$ cat src/rtl/data_mem_pkg.sv
// Shared types and constants for the data memory load/store initiator.
package data_mem_pkg;

  typedef enum logic [1:0] {
    IDLE  = 2'd0,
    READ  = 2'd1,
    WRITE = 2'd2,
    RESP  = 2'd3
  } state_t;

  localparam logic [1:0] SZ_BYTE = 2'd0;
  localparam logic [1:0] SZ_HALF = 2'd1;
  localparam logic [1:0] SZ_WORD = 2'd2;

  localparam int DEPTH_DEFAULT = 256;

endpackage

$ cat src/rtl/mem_lane_align.sv
// Little-endian lane extraction/extension for loads and lane merge for stores.
module mem_lane_align
  import data_mem_pkg::*;
(
  input  logic [31:0] word,
  input  logic [1:0]  off,
  input  logic [1:0]  size,
  input  logic        sgn,
  input  logic [31:0] sdata,
  output logic [31:0] ldata,
  output logic [31:0] sword
);

  // Extend a byte or halfword lane to 32 bits, using the lane MSB when signed.
  function automatic logic [31:0] extend(input logic [15:0] lane,
                                         input logic        is_half,
                                         input logic        sext);
    logic fill;
    fill = sext & (is_half ? lane[15] : lane[7]);
    if (is_half)
      extend = {{16{fill}}, lane};
    else
      extend = {{24{fill}}, lane[7:0]};
  endfunction

  logic [7:0]  byte_lane;
  logic [15:0] half_lane;

  // Select the addressed lane and extend it into the load result.
  always_comb begin
    byte_lane = word[{off, 3'b000} +: 8];
    half_lane = word[{off[1], 4'b0000} +: 16];
    case (size)
      SZ_BYTE: ldata = extend({8'h00, byte_lane}, 1'b0, sgn);
      SZ_HALF: ldata = extend(half_lane, 1'b1, sgn);
      default: ldata = word;
    endcase
  end

  // Overwrite only the addressed lane; other lanes pass through bit-identical.
  always_comb begin
    sword = word;
    case (size)
      SZ_BYTE: sword[{off, 3'b000} +: 8]     = sdata[7:0];
      SZ_HALF: sword[{off[1], 4'b0000} +: 16] = sdata[15:0];
      default: sword = sdata;
    endcase
  end

endmodule

$ cat src/rtl/data_mem_master.sv
// Load/store initiator driving a single-port word-addressed data memory.
// Sub-word stores use read-modify-write; bad requests never touch memory.
module data_mem_master
  import data_mem_pkg::*;
#(
  parameter int DEPTH = DEPTH_DEFAULT
) (
  input  logic        clk,
  input  logic        rst_n,
  input  logic        req_valid,
  output logic        req_ready,
  input  logic        req_write,
  input  logic [1:0]  req_size,
  input  logic        req_signed,
  input  logic [31:0] req_addr,
  input  logic [31:0] req_wdata,
  output logic        resp_valid,
  output logic [31:0] resp_rdata,
  output logic        resp_err,
  output logic        mem_read,
  output logic        mem_write,
  output logic [31:0] mem_addr,
  output logic [31:0] mem_wdata,
  input  logic [31:0] mem_rdata
);

  state_t      state, state_nx;
  logic        accept;
  logic        req_bad;
  logic        write_q, sgn_q, err_q;
  logic [1:0]  size_q;
  logic [31:0] addr_q, wdata_q, rdata_q;
  logic [31:0] ld_val, st_word;

  assign accept = req_valid && (state == IDLE);

  // Classify the incoming request: illegal size, misalignment or out of range.
  always_comb begin
    req_bad = 1'b0;
    if (req_size == 2'd3)                                   req_bad = 1'b1;
    if ((req_size == SZ_HALF) && req_addr[0])               req_bad = 1'b1;
    if ((req_size == SZ_WORD) && (req_addr[1:0] != 2'b00))  req_bad = 1'b1;
    if ({2'b00, req_addr[31:2]} >= 32'(DEPTH))              req_bad = 1'b1;
  end

  mem_lane_align u_align (
    .word  (mem_rdata),
    .off   (addr_q[1:0]),
    .size  (size_q),
    .sgn   (sgn_q),
    .sdata (wdata_q),
    .ldata (ld_val),
    .sword (st_word)
  );

  // State register and error flag; async reset aborts any in-flight access.
  always_ff @(posedge clk or negedge rst_n) begin
    if (!rst_n) begin
      state <= IDLE;
      err_q <= 1'b0;
    end else begin
      state <= state_nx;
      if (accept) err_q <= req_bad;
    end
  end

  // Request latch and result register; data only, no reset needed.
  always_ff @(posedge clk) begin
    if (accept) begin
      addr_q  <= req_addr;
      size_q  <= req_size;
      sgn_q   <= req_signed;
      write_q <= req_write;
      wdata_q <= req_wdata;
      rdata_q <= 32'h0;
    end else if (state == READ) begin
      if (write_q) wdata_q <= st_word;
      else         rdata_q <= ld_val;
    end
  end

  // Next-state logic and state-decoded outputs.
  always_comb begin
    state_nx   = state;
    req_ready  = 1'b0;
    resp_valid = 1'b0;
    resp_err   = 1'b0;
    resp_rdata = 32'h0;
    mem_read   = 1'b0;
    mem_write  = 1'b0;
    mem_addr   = 32'h0;
    mem_wdata  = 32'h0;
    case (state)
      IDLE: begin
        req_ready = 1'b1;
        if (req_valid) begin
          if (req_bad)                    state_nx = RESP;
          else if (!req_write)            state_nx = READ;
          else if (req_size == SZ_WORD)   state_nx = WRITE;
          else                            state_nx = READ;
        end
      end
      READ: begin
        mem_read = 1'b1;
        mem_addr = {2'b00, addr_q[31:2]};
        state_nx = write_q ? WRITE : RESP;
      end
      WRITE: begin
        mem_write = 1'b1;
        mem_addr  = {2'b00, addr_q[31:2]};
        mem_wdata = wdata_q;
        state_nx  = RESP;
      end
      RESP: begin
        resp_valid = 1'b1;
        resp_err   = err_q;
        resp_rdata = rdata_q;
        state_nx   = IDLE;
      end
      default: state_nx = IDLE;
    endcase
  end

endmodule

$ cat config.mk
export PLATFORM = ihp-sg13g2
export DESIGN_NAME = data_mem_master
export DESIGN_NICKNAME = d
export VERILOG_FILES = /design/src/rtl/data_mem_pkg.sv /design/src/rtl/mem_lane_align.sv /design/src/rtl/data_mem_master.sv
export SDC_FILE = /design/constraint.sdc
export NUM_CORES = 1
export LEC_CHECK = 0
export ABC_AREA = 0
export BUFFER_PORTS_ARGS = -buffer_cell sg13g2_buf_2
export CORE_MARGIN = 22
export CORE_UTILIZATION = 59
export CTS_BUF_LIST = sg13g2_buf_4
export DETAILED_ROUTE_END_ITERATION = 8
export GPL_TIMING_DRIVEN = 0
export PLACE_DENSITY = 0.95
export SYNTH_ARGS = -nofsm -noshare
export SYNTH_HDL_FRONTEND = slang
export SYNTH_HIERARCHICAL = 1
export SYNTH_SLANG_ARGS = --single-unit
$ cat constraint.sdc
create_clock -name clk -period 3.1 [get_ports clk]
set_input_delay 0.62 -clock clk [delete_from_list [all_inputs] [get_ports clk]]
set_output_delay 0.62 -clock clk [all_outputs]
set_load 0.005 [all_outputs]
==> results of run 1 <==
## area by class of cell
class | instances | area share (%)
clock inverter | 9 | 0.323
clock buffer | 17 | 1.63
multi-input combinational | 520 | 38.9
inverter | 13 | 0.467
buffer | 57 | 6.19
tie | 102 | 4.88
sequential | 103 | 33.3
timing repair buffer | 248 | 14.3
## synth_stat cells (all sizes together)
library cell	count
mux2	133
nand2b	9
tiehi	1
a221oi	5
a21o	8
nand4	1
nand3b	2
o21ai	26
inv	13
and2	103
nor2b	17
tielo	1
a21oi	39
buf	57
nor4	5
dfrbpq	103
or2	5
and3	1
nor3	5
nand2	97
a22oi	37
nor2	20
nand3	7
## cell families after synthesis
family	Yosys count	synth area share (%)
simple gates	272	19.3
mux	133	20.2
compound gates	115	9.83
flops	103	42.2
buf+inv	70	8.43
other cells	2	0.121
## per-layer routing
metal / up-vias / global-route usage [%] / wire length [um]
Metal5: - / 0 / 138
Metal4: 18 / 0.817 / 1890
Metal3: 310 / 18.5 / 13400
Metal2: 2693 / 29.3 / 15100
Metal1: 3096 / - / -
## worst max-delay path by stage
stage / from / end / slack [ps] / cells past startpoint
2_1_floorplan: state[1] / mem_addr[0] / 1670 / 7
3_3_place_gp: state[1] / mem_addr[24] / 1470 / 8
3_5_place_dp: req_valid / addr_q[25] / 970 / 8
4_1_cts: state[1] / mem_addr[9] / 710 / 10
5_1_grt: state[1] / mem_addr[20] / 600 / 10
6_report: state[1] / mem_addr[9] / 720 / 10
## state kept, by name, indices dropped and copies added, names as in the netlist
register / flops
addr_q: 32
rdata_q: 32
wdata_q: 32
size_q: 2
state: 2
err_q: 1
sgn_q: 1
write_q: 1
## stage by stage
step | setup WS, ps | power (mW) | std cells | instance area [um2]
after global placement | 1470 | 5.95 | 996 | 14500
after global routing | 599 | 7.10 | 1069 | 15200
final | 716 | 6.73 | 1069 | 15200
after detailed placement | 974 | 6.21 | 1043 | 14900
after floorplan | 1670 | 5.11 | 795 | 12700
after CTS | 710 | 6.72 | 1069 | 15200
## worst reg2reg max path, delay by kind of cell (launching register included)
| kind | cells | stage delay (ps) |
|---|---|---|
| buffers and inverters | 7 | 1190 |
| DFF | 1 | 210 |
| muxes | 1 | 220 |
| and+or+nand+nor | 2 | 290 |
## power groups by stage
| stage | Combinational, mW | Clock, mW | Sequential (mW) |
|---|---|---|---|
| after floorplan | 2.25 | 0 | 2.86 |
| after global placement | 2.98 | 0 | 2.97 |
| after global routing | 3.51 | 0.567 | 3.03 |
| after CTS | 3.22 | 0.519 | 2.98 |
| after detailed placement | 3.21 | 0 | 3.01 |
| final | 3.24 | 0.512 | 2.98 |
==> results.py, run 1 <==
metrics = {
    "power": {
        "p_seq_share_pct": 44.2,
        "power.density_nw_per_um2": 444,
        "switchingPower_mw": 2.06,
        "p_clk_share_pct": 7.6,
        "leakagePower_nw": 406,
        "ir_worst_vdd_mv": 4.61,
        "p_sw_share_pct": 30.6,
        "pwr-share-comb_pct": 48.2,
        "p_int_mw": 4.67,
    },
    "synthesis": {
        "ys_ff_latch": 103,
        "yosysWarnings": 4,
        "synthTopCellsByArea": "dfrbpq_1 42%, mux2_1 20%, and2_1 7.7%",
        "syn_area_per_cell_um2": 17.2,
        "syn-cell-area_um2": 12000,
        "syn_inst": 695,
        "yosysUniqueCellTypes": 33,
        "synth_top_area_share_pct": 42.2,
        "synth_top_cell_by_area": "dfrbpq_1",
        "yosysSeqAreaShare_pct": 42.2,
    },
    "timing": {
        "min_period_ps": 2380,
        "drv_fanout": 1,
        "fin_worst_skew_ps": 11.9,
        "final-setup-viol-count": 0,
        "tightest_slew_ps": 488,
        "max_freq_ghz": 0.419,
        "hold_viol": 0,
        "slew_viol_final": 0,
        "holdWs_ps": 299,
        "rsz0062_at_grt": "false",
        "finalSetupTns_ps": 0,
        "finalCritPeriodShare_pct": 76.9,
        "max-slew-margin-rel_pct": 80.5,
    },
    "clocking": {
        "clock-sinks": 103,
        "ctsHoldBuffers": 0,
        "cts.htree.levels": 4,
        "clkLatencyLatePin_ps": 310,
        "tritoncts": "done",
        "cts_resized": 0,
        "clock_path_buffers": 2,
        "postCtsSetupBuffers": 0,
        "cts_root_buf": "buf_4",
        "clkSlewWorstSetupHoldPaths_ps": 50,
        "cts_inserted_buffers": 17,
    },
    "route": {
        "vias": 6117,
        "firstDrtPassIters": 5,
        "antenna_left": 0,
        "wirelength_um": 30500,
        "drtIter0Drc": 451,
        "viasPerCell": 5.72,
        "wire_per_inst_um": 28.5,
        "drc": 0,
    },
    "worst_setup_path": {
        "cpMostUsedCell": "buf_2",
        "rrSetupSlack_ps": 1070,
        "start_kind": "flip-flop",
        "reg2reg_from": "state[1]",
        "r2r-end": "addr_q[28]",
        "cp_num_buf_inv": 7,
        "crit_fanout": 8,
        "crit_required_ps": 2480,
        "crit_family": "buffers and inverters",
        "slowest_stage": "dfrbpq_1",
        "worstPathArrival_ps": 1760,
        "path_cells": "buf_16 -> buf_1 -> nor2b_1 -> buf_2 -> or2_1 -> buf_2 -> buf_8 -> buf_1 -> and2_1 -> buf_2",
        "slowest_delay_ps": 220,
        "cp-end-kind": "output pin",
        "crit_type": "reg -> out",
        "reg2reg_depth": 10,
    },
    "final_layout": {
        "multi_input_area_um2": 5900,
        "drive_above_1_share_pct": 25.0,
        "mostFrequentLayoutCell": "buf_2",
        "area_growth_pct": 26.6,
        "register_area_um2": 5050,
        "layout_common_cells": "214 x buf_2, 133 x mux2_1, 103 x dfrbpq_1",
        "n_fill_cell": 877,
        "fin_util_pct": 76.3,
        "nets": 1165,
        "diodes": 0,
    },
    "grt": {
        "grtUsageTotal_pct": 11.8,
        "first_global_vias": 6212,
        "antenna_found_initial": 0,
        "grt_max_degree": 17,
        "grt_pass1_wl_um": 44900,
        "overflow": 0,
    },
    "die": {
        "dieArea_um2": 34800,
        "design.core.area_um2": 19900,
        "io_pins": 204,
        "die_h_um": 186,
        "die_width_um": 186,
        "initial_core_util_pct": 60.2,
        "nWellTaps": 0,
        "rows": 37,
    },
    "place": {
        "portBuffers": 201,
        "dpl.hpwl_um": 25900,
        "gp_congestion": 0.580,
    },
    "worst_hold_path": {
        "whs_endpoint": "rdata_q[17]",
        "min_path_type": "reg -> reg",
        "hp-start": "rdata_q[17]",
        "hold_depth": 2,
    },
    "run_status": {
        "violations": "fanout limit",
        "status": "finished with violations",
    },
    "job": {
        "max_cap_violations": 0,
    },
}
(Power assumes the default switching activity.)
==> run 2, diff against run 1 <==
Settings changed: ABC_AREA 0 to 1, CORE_UTILIZATION 59 to 55, PLACE_DENSITY 0.95 to 0.91.
Clock period 3.1 ns to 2.29 ns, I/O delays scaled along.
==> results.py, run 2 <==
metrics = {
    "worst_setup_path": {
        "crit_required_ps": 2470,
        "crit_type": "reg -> reg",
        "cp-end-kind": "flip-flop",
        "slowest_stage": "nand3_1",
        "cp_num_buf_inv": 6,
        "reg2reg_from": "addr_q[1]",
        "rrSetupSlack_ps": 430,
        "cpMostUsedCell": "buf_1",
        "worstPathArrival_ps": 2040,
        "crit_family": "buffers and inverters",
        "start_kind": "flip-flop",
        "crit_fanout": 8,
        "r2r-end": "wdata_q[14]",
        "reg2reg_depth": 13,
        "path_cells": "buf_8 -> buf_1 -> nand3_1 -> nand2_2 -> inv_2 -> buf_1 -> buf_4 -> buf_1 -> nand2_1 -> nand3_1 -> a21oi_1 -> nand2b_1 -> o21ai_1",
        "slowest_delay_ps": 230,
    },
    "synthesis": {
        "synthTopCellsByArea": "dfrbpq_1 42%, nand2_1 7.7%, o21ai_1 7.1%",
        "ys_ff_latch": 103,
        "synth_top_area_share_pct": 42.2,
        "synthFlopType": "dfrbpq_1",
        "synth_top_cell_by_area": "dfrbpq_1",
        "syn-cell-area_um2": 12000,
        "syn_area_per_cell_um2": 13.6,
        "yosysUniqueCellTypes": 26,
        "synthTopCellsByCount": "127 x nand2_1, 103 x dfrbpq_1, 98 x inv_1",
        "synth.most_common_cell": "nand2_1",
        "yosysWarnings": 4,
        "syn_inst": 876,
        "yosysSeqAreaShare_pct": 42.2,
    },
    "route": {
        "viasPerCell": 5.57,
        "vias": 7010,
        "firstDrtPassIters": 5,
        "wirelength_um": 31600,
        "drc": 0,
        "drtIter0Drc": 480,
        "antenna_left": 0,
        "wire_per_inst_um": 25.1,
    },
    "final_layout": {
        "mostFrequentLayoutCell": "buf_2",
        "n_fill_cell": 1059,
        "fin_cells": 1259,
        "drive_above_1_share_pct": 23.0,
        "top_regs": "addr_q x32, rdata_q x32, wdata_q x32",
        "nets": 1355,
        "layout_common_cells": "215 x buf_2, 127 x nand2_1, 107 x inv_1",
        "area_growth_pct": 27.2,
        "diodes": 0,
    },
    "grt": {
        "antenna_found_initial": 0,
        "grt_max_degree": 17,
        "grtUsageTotal_pct": 11.5,
        "first_global_vias": 6799,
        "overflow": 0,
        "grt_pass1_wl_um": 46600,
    },
    "place": {
        "portBuffers": 201,
        "place_inst": 1232,
        "dpl.hpwl_um": 26600,
        "gp_congestion": 0.546,
        "preCtsSetupSlack_ps": 303,
    },
    "clocking": {
        "clkSlewWorstSetupHoldPaths_ps": 50,
        "cts_root_buf": "buf_4",
        "ctsHoldBuffers": 0,
        "postCtsSetupBuffers": 0,
        "clkLatencyLatePin_ps": 310,
        "cts_resized": 0,
        "clock_path_buffers": 2,
        "cts_inserted_buffers": 17,
        "tritoncts": "done",
        "clock-sinks": 103,
        "cts.htree.levels": 4,
    },
    "worst_hold_path": {
        "whs_endpoint": "err_q",
        "min_path_type": "reg -> reg",
        "hold_depth": 2,
        "hp-start": "err_q",
    },
    "timing": {
        "fin_worst_skew_ps": 11.1,
        "finalSetupTns_ps": 0,
        "max-slew-margin-rel_pct": 88.1,
        "tightest_slew_ps": 298,
        "max_freq_ghz": 0.538,
        "fin_ws_ps": 433,
        "rsz0062_at_grt": "false",
        "hold_viol": 0,
        "final-setup-viol-count": 0,
        "min_period_ps": 1860,
        "drv_fanout": 1,
        "slew_viol_final": 0,
        "finalCritPeriodShare_pct": 81.1,
    },
    "die": {
        "nWellTaps": 0,
        "die_width_um": 191,
        "initial_core_util_pct": 56.7,
        "dieArea_um2": 36600,
        "design.core.area_um2": 21100,
        "io_pins": 204,
        "die_h_um": 191,
        "rows": 38,
    },
    "run_status": {
        "violations": "fanout limit",
        "status": "finished with violations",
    },
    "job": {
        "max_cap_violations": 0,
    },
    "power": {
        "power.density_nw_per_um2": 584,
        "ir_worst_vdd_mv": 11.2,
        "leakagePower_nw": 458,
    },
}
-- run 2: cell types whose count changed in the layout (fill, tap and decap cells not counted), moves of 41 or more --
cell     before  now
and2_1      102    0
mux2_1      133   32
inv_1        22  107
nor2_1       18   85
o21ai_1      26   93
nand3_1       7   57
nor2b_1      15   56
-- run 2: routing by layer --
metal   global-route usage [%]  wire length (um)
Metal5                       0               131
Metal3                    16.5             12800
Metal2                    30.3             16400
Metal4                   0.725              2290
-- run 2: where the power goes --
group          internal [mW]  total, mW  switching [mW]
combinational           1.97       4.25            2.28
clock                  0.284      0.682           0.398
sequential              3.64       3.95           0.313
-- run 2: worst max path at each step --
stage / start / to / slack, ps / cells past startpoint
after global placement: mem_rdata[15] / rdata_q[27] / 870 / 11
after global routing: state[0] / mem_addr[15] / 270 / 9
after floorplan: mem_rdata[15] / rdata_q[29] / 1100 / 10
after detailed placement: req_valid / rdata_q[10] / 300 / 10
final: addr_q[1] / wdata_q[14] / 430 / 13
after CTS: state[0] / mem_addr[16] / 420 / 9
-- run 2: cell families (layout without fill, tap and decap cells) --
group | after synthesis | after routing | synth area share (%)
compound gates | 179 | 179 | 13.9
buf+inv | 166 | 449 | 11.7
other cells | 2 | 102 | 0.121
simple gates | 394 | 394 | 27.3
flops | 103 | 103 | 42.2
mux | 32 | 32 | 4.86
-- run 2: cell type report --
cell class                 count  area, um2  share of cell area (%)
buffer                        63        816                    5.37
inverter                     103        577                    3.79
sequential                   103       5050                    33.2
clock buffer                  17        247                    1.62
timing repair buffer         257       2230                    14.7
clock inverter                 9       49.0                   0.322
tie                          102        740                    4.87
multi-input combinational    605       5500                    36.2
-- run 2: metrics by stage --
| step | hold WS, ps | utilization, % | area, um2 | total power, mW |
|---|---|---|---|---|
| final | 294 | 72.1 | 15200 | 8.88 |
| after global routing | 299 | 72.1 | 15200 | 9.45 |
| after CTS | 298 | 72.0 | 15200 | 8.87 |
| after detailed placement | 283 | 70.6 | 14900 | 8.19 |
| after global placement | 279 | 68.7 | 14500 | 7.87 |
| after floorplan | 266 | - | 12700 | 6.61 |
-- run 2: worst register-to-register path, delay by kind of cell (launching register included) --
kind / cells / stage delay, ps
AO/OA/AOI/OAI: 2 / 150
buffers and inverters: 6 / 730
flip-flops: 1 / 220
AND/OR/NAND/NOR: 5 / 650
==> run 3, diff against run 2 <==
Settings changed: ABC_AREA 1 to 0.
Clock period 2.29 ns to 1.8 ns, I/O delays scaled along.
==> results.py, run 3 (synthesis gave the netlist of run 1 again) <==
metrics = {
    "die": {
        "dieArea_um2": 36700,
        "io_pins": 204,
        "initial_core_util_pct": 56.5,
        "nWellTaps": 0,
        "die_width_um": 192,
        "die_h_um": 192,
        "rows": 38,
        "design.core.area_um2": 21200,
    },
    "job": {
        "max_cap_violations": 0,
    },
    "place": {
        "dpl_cell_area_um2": 14900,
        "portBuffers": 201,
        "dpl.hpwl_um": 25800,
        "gp_congestion": 0.573,
        "preCtsSetupSlack_ps": -177,
    },
    "worst_hold_path": {
        "min_path_type": "in -> reg",
    },
    "worst_setup_path": {
        "cp-end-kind": "output pin",
        "path_cells": "buf_16 -> buf_8 -> nor2b_2 -> buf_4 -> or2_2 -> buf_8 -> buf_4 -> and2_1 -> buf_2",
        "slowest_delay_ps": 210,
        "start_kind": "flip-flop",
        "crit_family": "buffers and inverters",
        "slowest_stage": "dfrbpq_2",
        "crit_fanout": 8,
        "worstPathArrival_ps": 1330,
        "crit_type": "reg -> out",
        "cp_num_buf_inv": 6,
        "crit_required_ps": 1440,
    },
    "timing": {
        "hold_viol": 0,
        "tightest_slew_ps": 328,
        "finalCritPeriodShare_pct": 93.8,
        "rsz0062_at_grt": "false",
        "fin_ws_ps": 112,
        "max_freq_ghz": 0.592,
        "drv_fanout": 1,
        "min_period_ps": 1690,
        "final-setup-viol-count": 0,
        "fin_worst_skew_ps": 14.9,
        "max-slew-margin-rel_pct": 86.9,
        "finalSetupTns_ps": 0,
        "slew_viol_final": 0,
    },
    "final_layout": {
        "fin_util_pct": 72.6,
        "stdcell_area_um2": 15400,
        "nets": 1169,
        "register_area_um2": 5050,
        "multi_input_area_um2": 5910,
        "diodes": 0,
        "n_fill_cell": 984,
        "mostFrequentLayoutCell": "buf_2",
        "drive_above_1_share_pct": 27.0,
        "top_regs": "addr_q x32, rdata_q x32, wdata_q x32",
        "area_growth_pct": 28.3,
        "layout_common_cells": "216 x buf_2, 133 x mux2_1, 102 x and2_1",
    },
    "grt": {
        "overflow": 0,
        "use_metal4_pct": 0.528,
        "grt_max_degree": 17,
        "grtUsageTotal_pct": 11.1,
        "busiest_layer": "Metal2",
        "grt_pass1_wl_um": 44800,
        "grt_use_metal3_pct": 17.7,
        "first_global_vias": 6216,
        "use_metal2_pct": 27.3,
        "antenna_found_initial": 0,
    },
    "route": {
        "wirelength_um": 30900,
        "drc": 0,
        "antenna_left": 0,
        "firstDrtPassIters": 5,
        "drtIter0Drc": 481,
        "viasPerCell": 5.71,
        "vias": 6128,
        "wire_per_inst_um": 28.8,
    },
    "clocking": {
        "ctsHoldBuffers": 0,
        "cts_root_buf": "buf_4",
        "clkSlewWorstSetupHoldPaths_ps": 60,
        "clkLatencyLatePin_ps": 300,
        "tritoncts": "done",
        "clock_path_buffers": 2,
        "cts_inserted_buffers": 17,
        "clock-sinks": 103,
        "cts.htree.levels": 4,
    },
    "power": {
        "leakagePower_nw": 476,
        "power.density_nw_per_um2": 771,
        "ir_worst_vdd_mv": 11.3,
    },
    "run_status": {
        "violations": "fanout limit",
        "status": "finished with violations",
    },
}
[run 3: cell count changes in the layout (fill, tap and decap cells not counted), sizes merged, moves of 49 or more]
cell | before | now
nor2 | 89 | 20
nand3 | 57 | 7
and2 | 0 | 103
mux2 | 32 | 133
nor2b | 66 | 17
o21ai | 93 | 26
inv | 112 | 22
[run 3: report_power, final]
| group | total [mW] | internal, mW | switching, mW |
|---|---|---|---|
| sequential | 5.13 | 4.58 | 0.546 |
| combinational | 5.82 | 3.32 | 2.51 |
| clock | 0.901 | 0.362 | 0.539 |
[run 3: layout make-up]
class / count / share of cell area, %
clock buffers: 17 / 1.61
clock inverters: 9 / 0.319
flip-flops and latches: 103 / 32.9
repair buffers: 253 / 15.2
tie cells: 102 / 4.82
multi-input cells: 520 / 38.5
plain buffers: 56 / 6.26
inverters: 13 / 0.461
[run 3: routing by layer]
layer | vias to the layer above | wire length [um]
Metal5 | - | 92
Metal3 | 277 | 13600
Metal4 | 9 | 1990
Metal1 | 3110 | -
Metal2 | 2732 | 15200
[run 3: final timing paths]
kind                               from      endpoint  slack, ps  cells after the start
min in group asynchronous         rst_n         err_q        260                      1
hold reg to reg             rdata_q[18]   rdata_q[18]        300                      2
hold / removal             req_addr[29]    addr_q[29]        250                      2
setup / recovery               state[1]  mem_addr[16]        110                      9
setup reg to reg              size_q[0]    wdata_q[7]        130                     12
max in group asynchronous         rst_n      state[1]       1520                      1
[run 3: stage by stage]
stage / power, mW / instances / hold slack [ps]
floorplan: 8.80 / 795 / 262
global placement: 10.3 / 996 / 276
detailed placement: 10.7 / 1043 / 286
CTS: 11.7 / 1070 / 228
global route: 12.5 / 1073 / 210
finish: 11.9 / 1073 / 251
[run 3: timing repair]
action                                  CTS  global route
setup buffers                             2             3
endpoints found under the setup margin  118            78
pin swaps                                 0             2
hold endpoints to repair                  0             0
gates resized for setup                  22            16
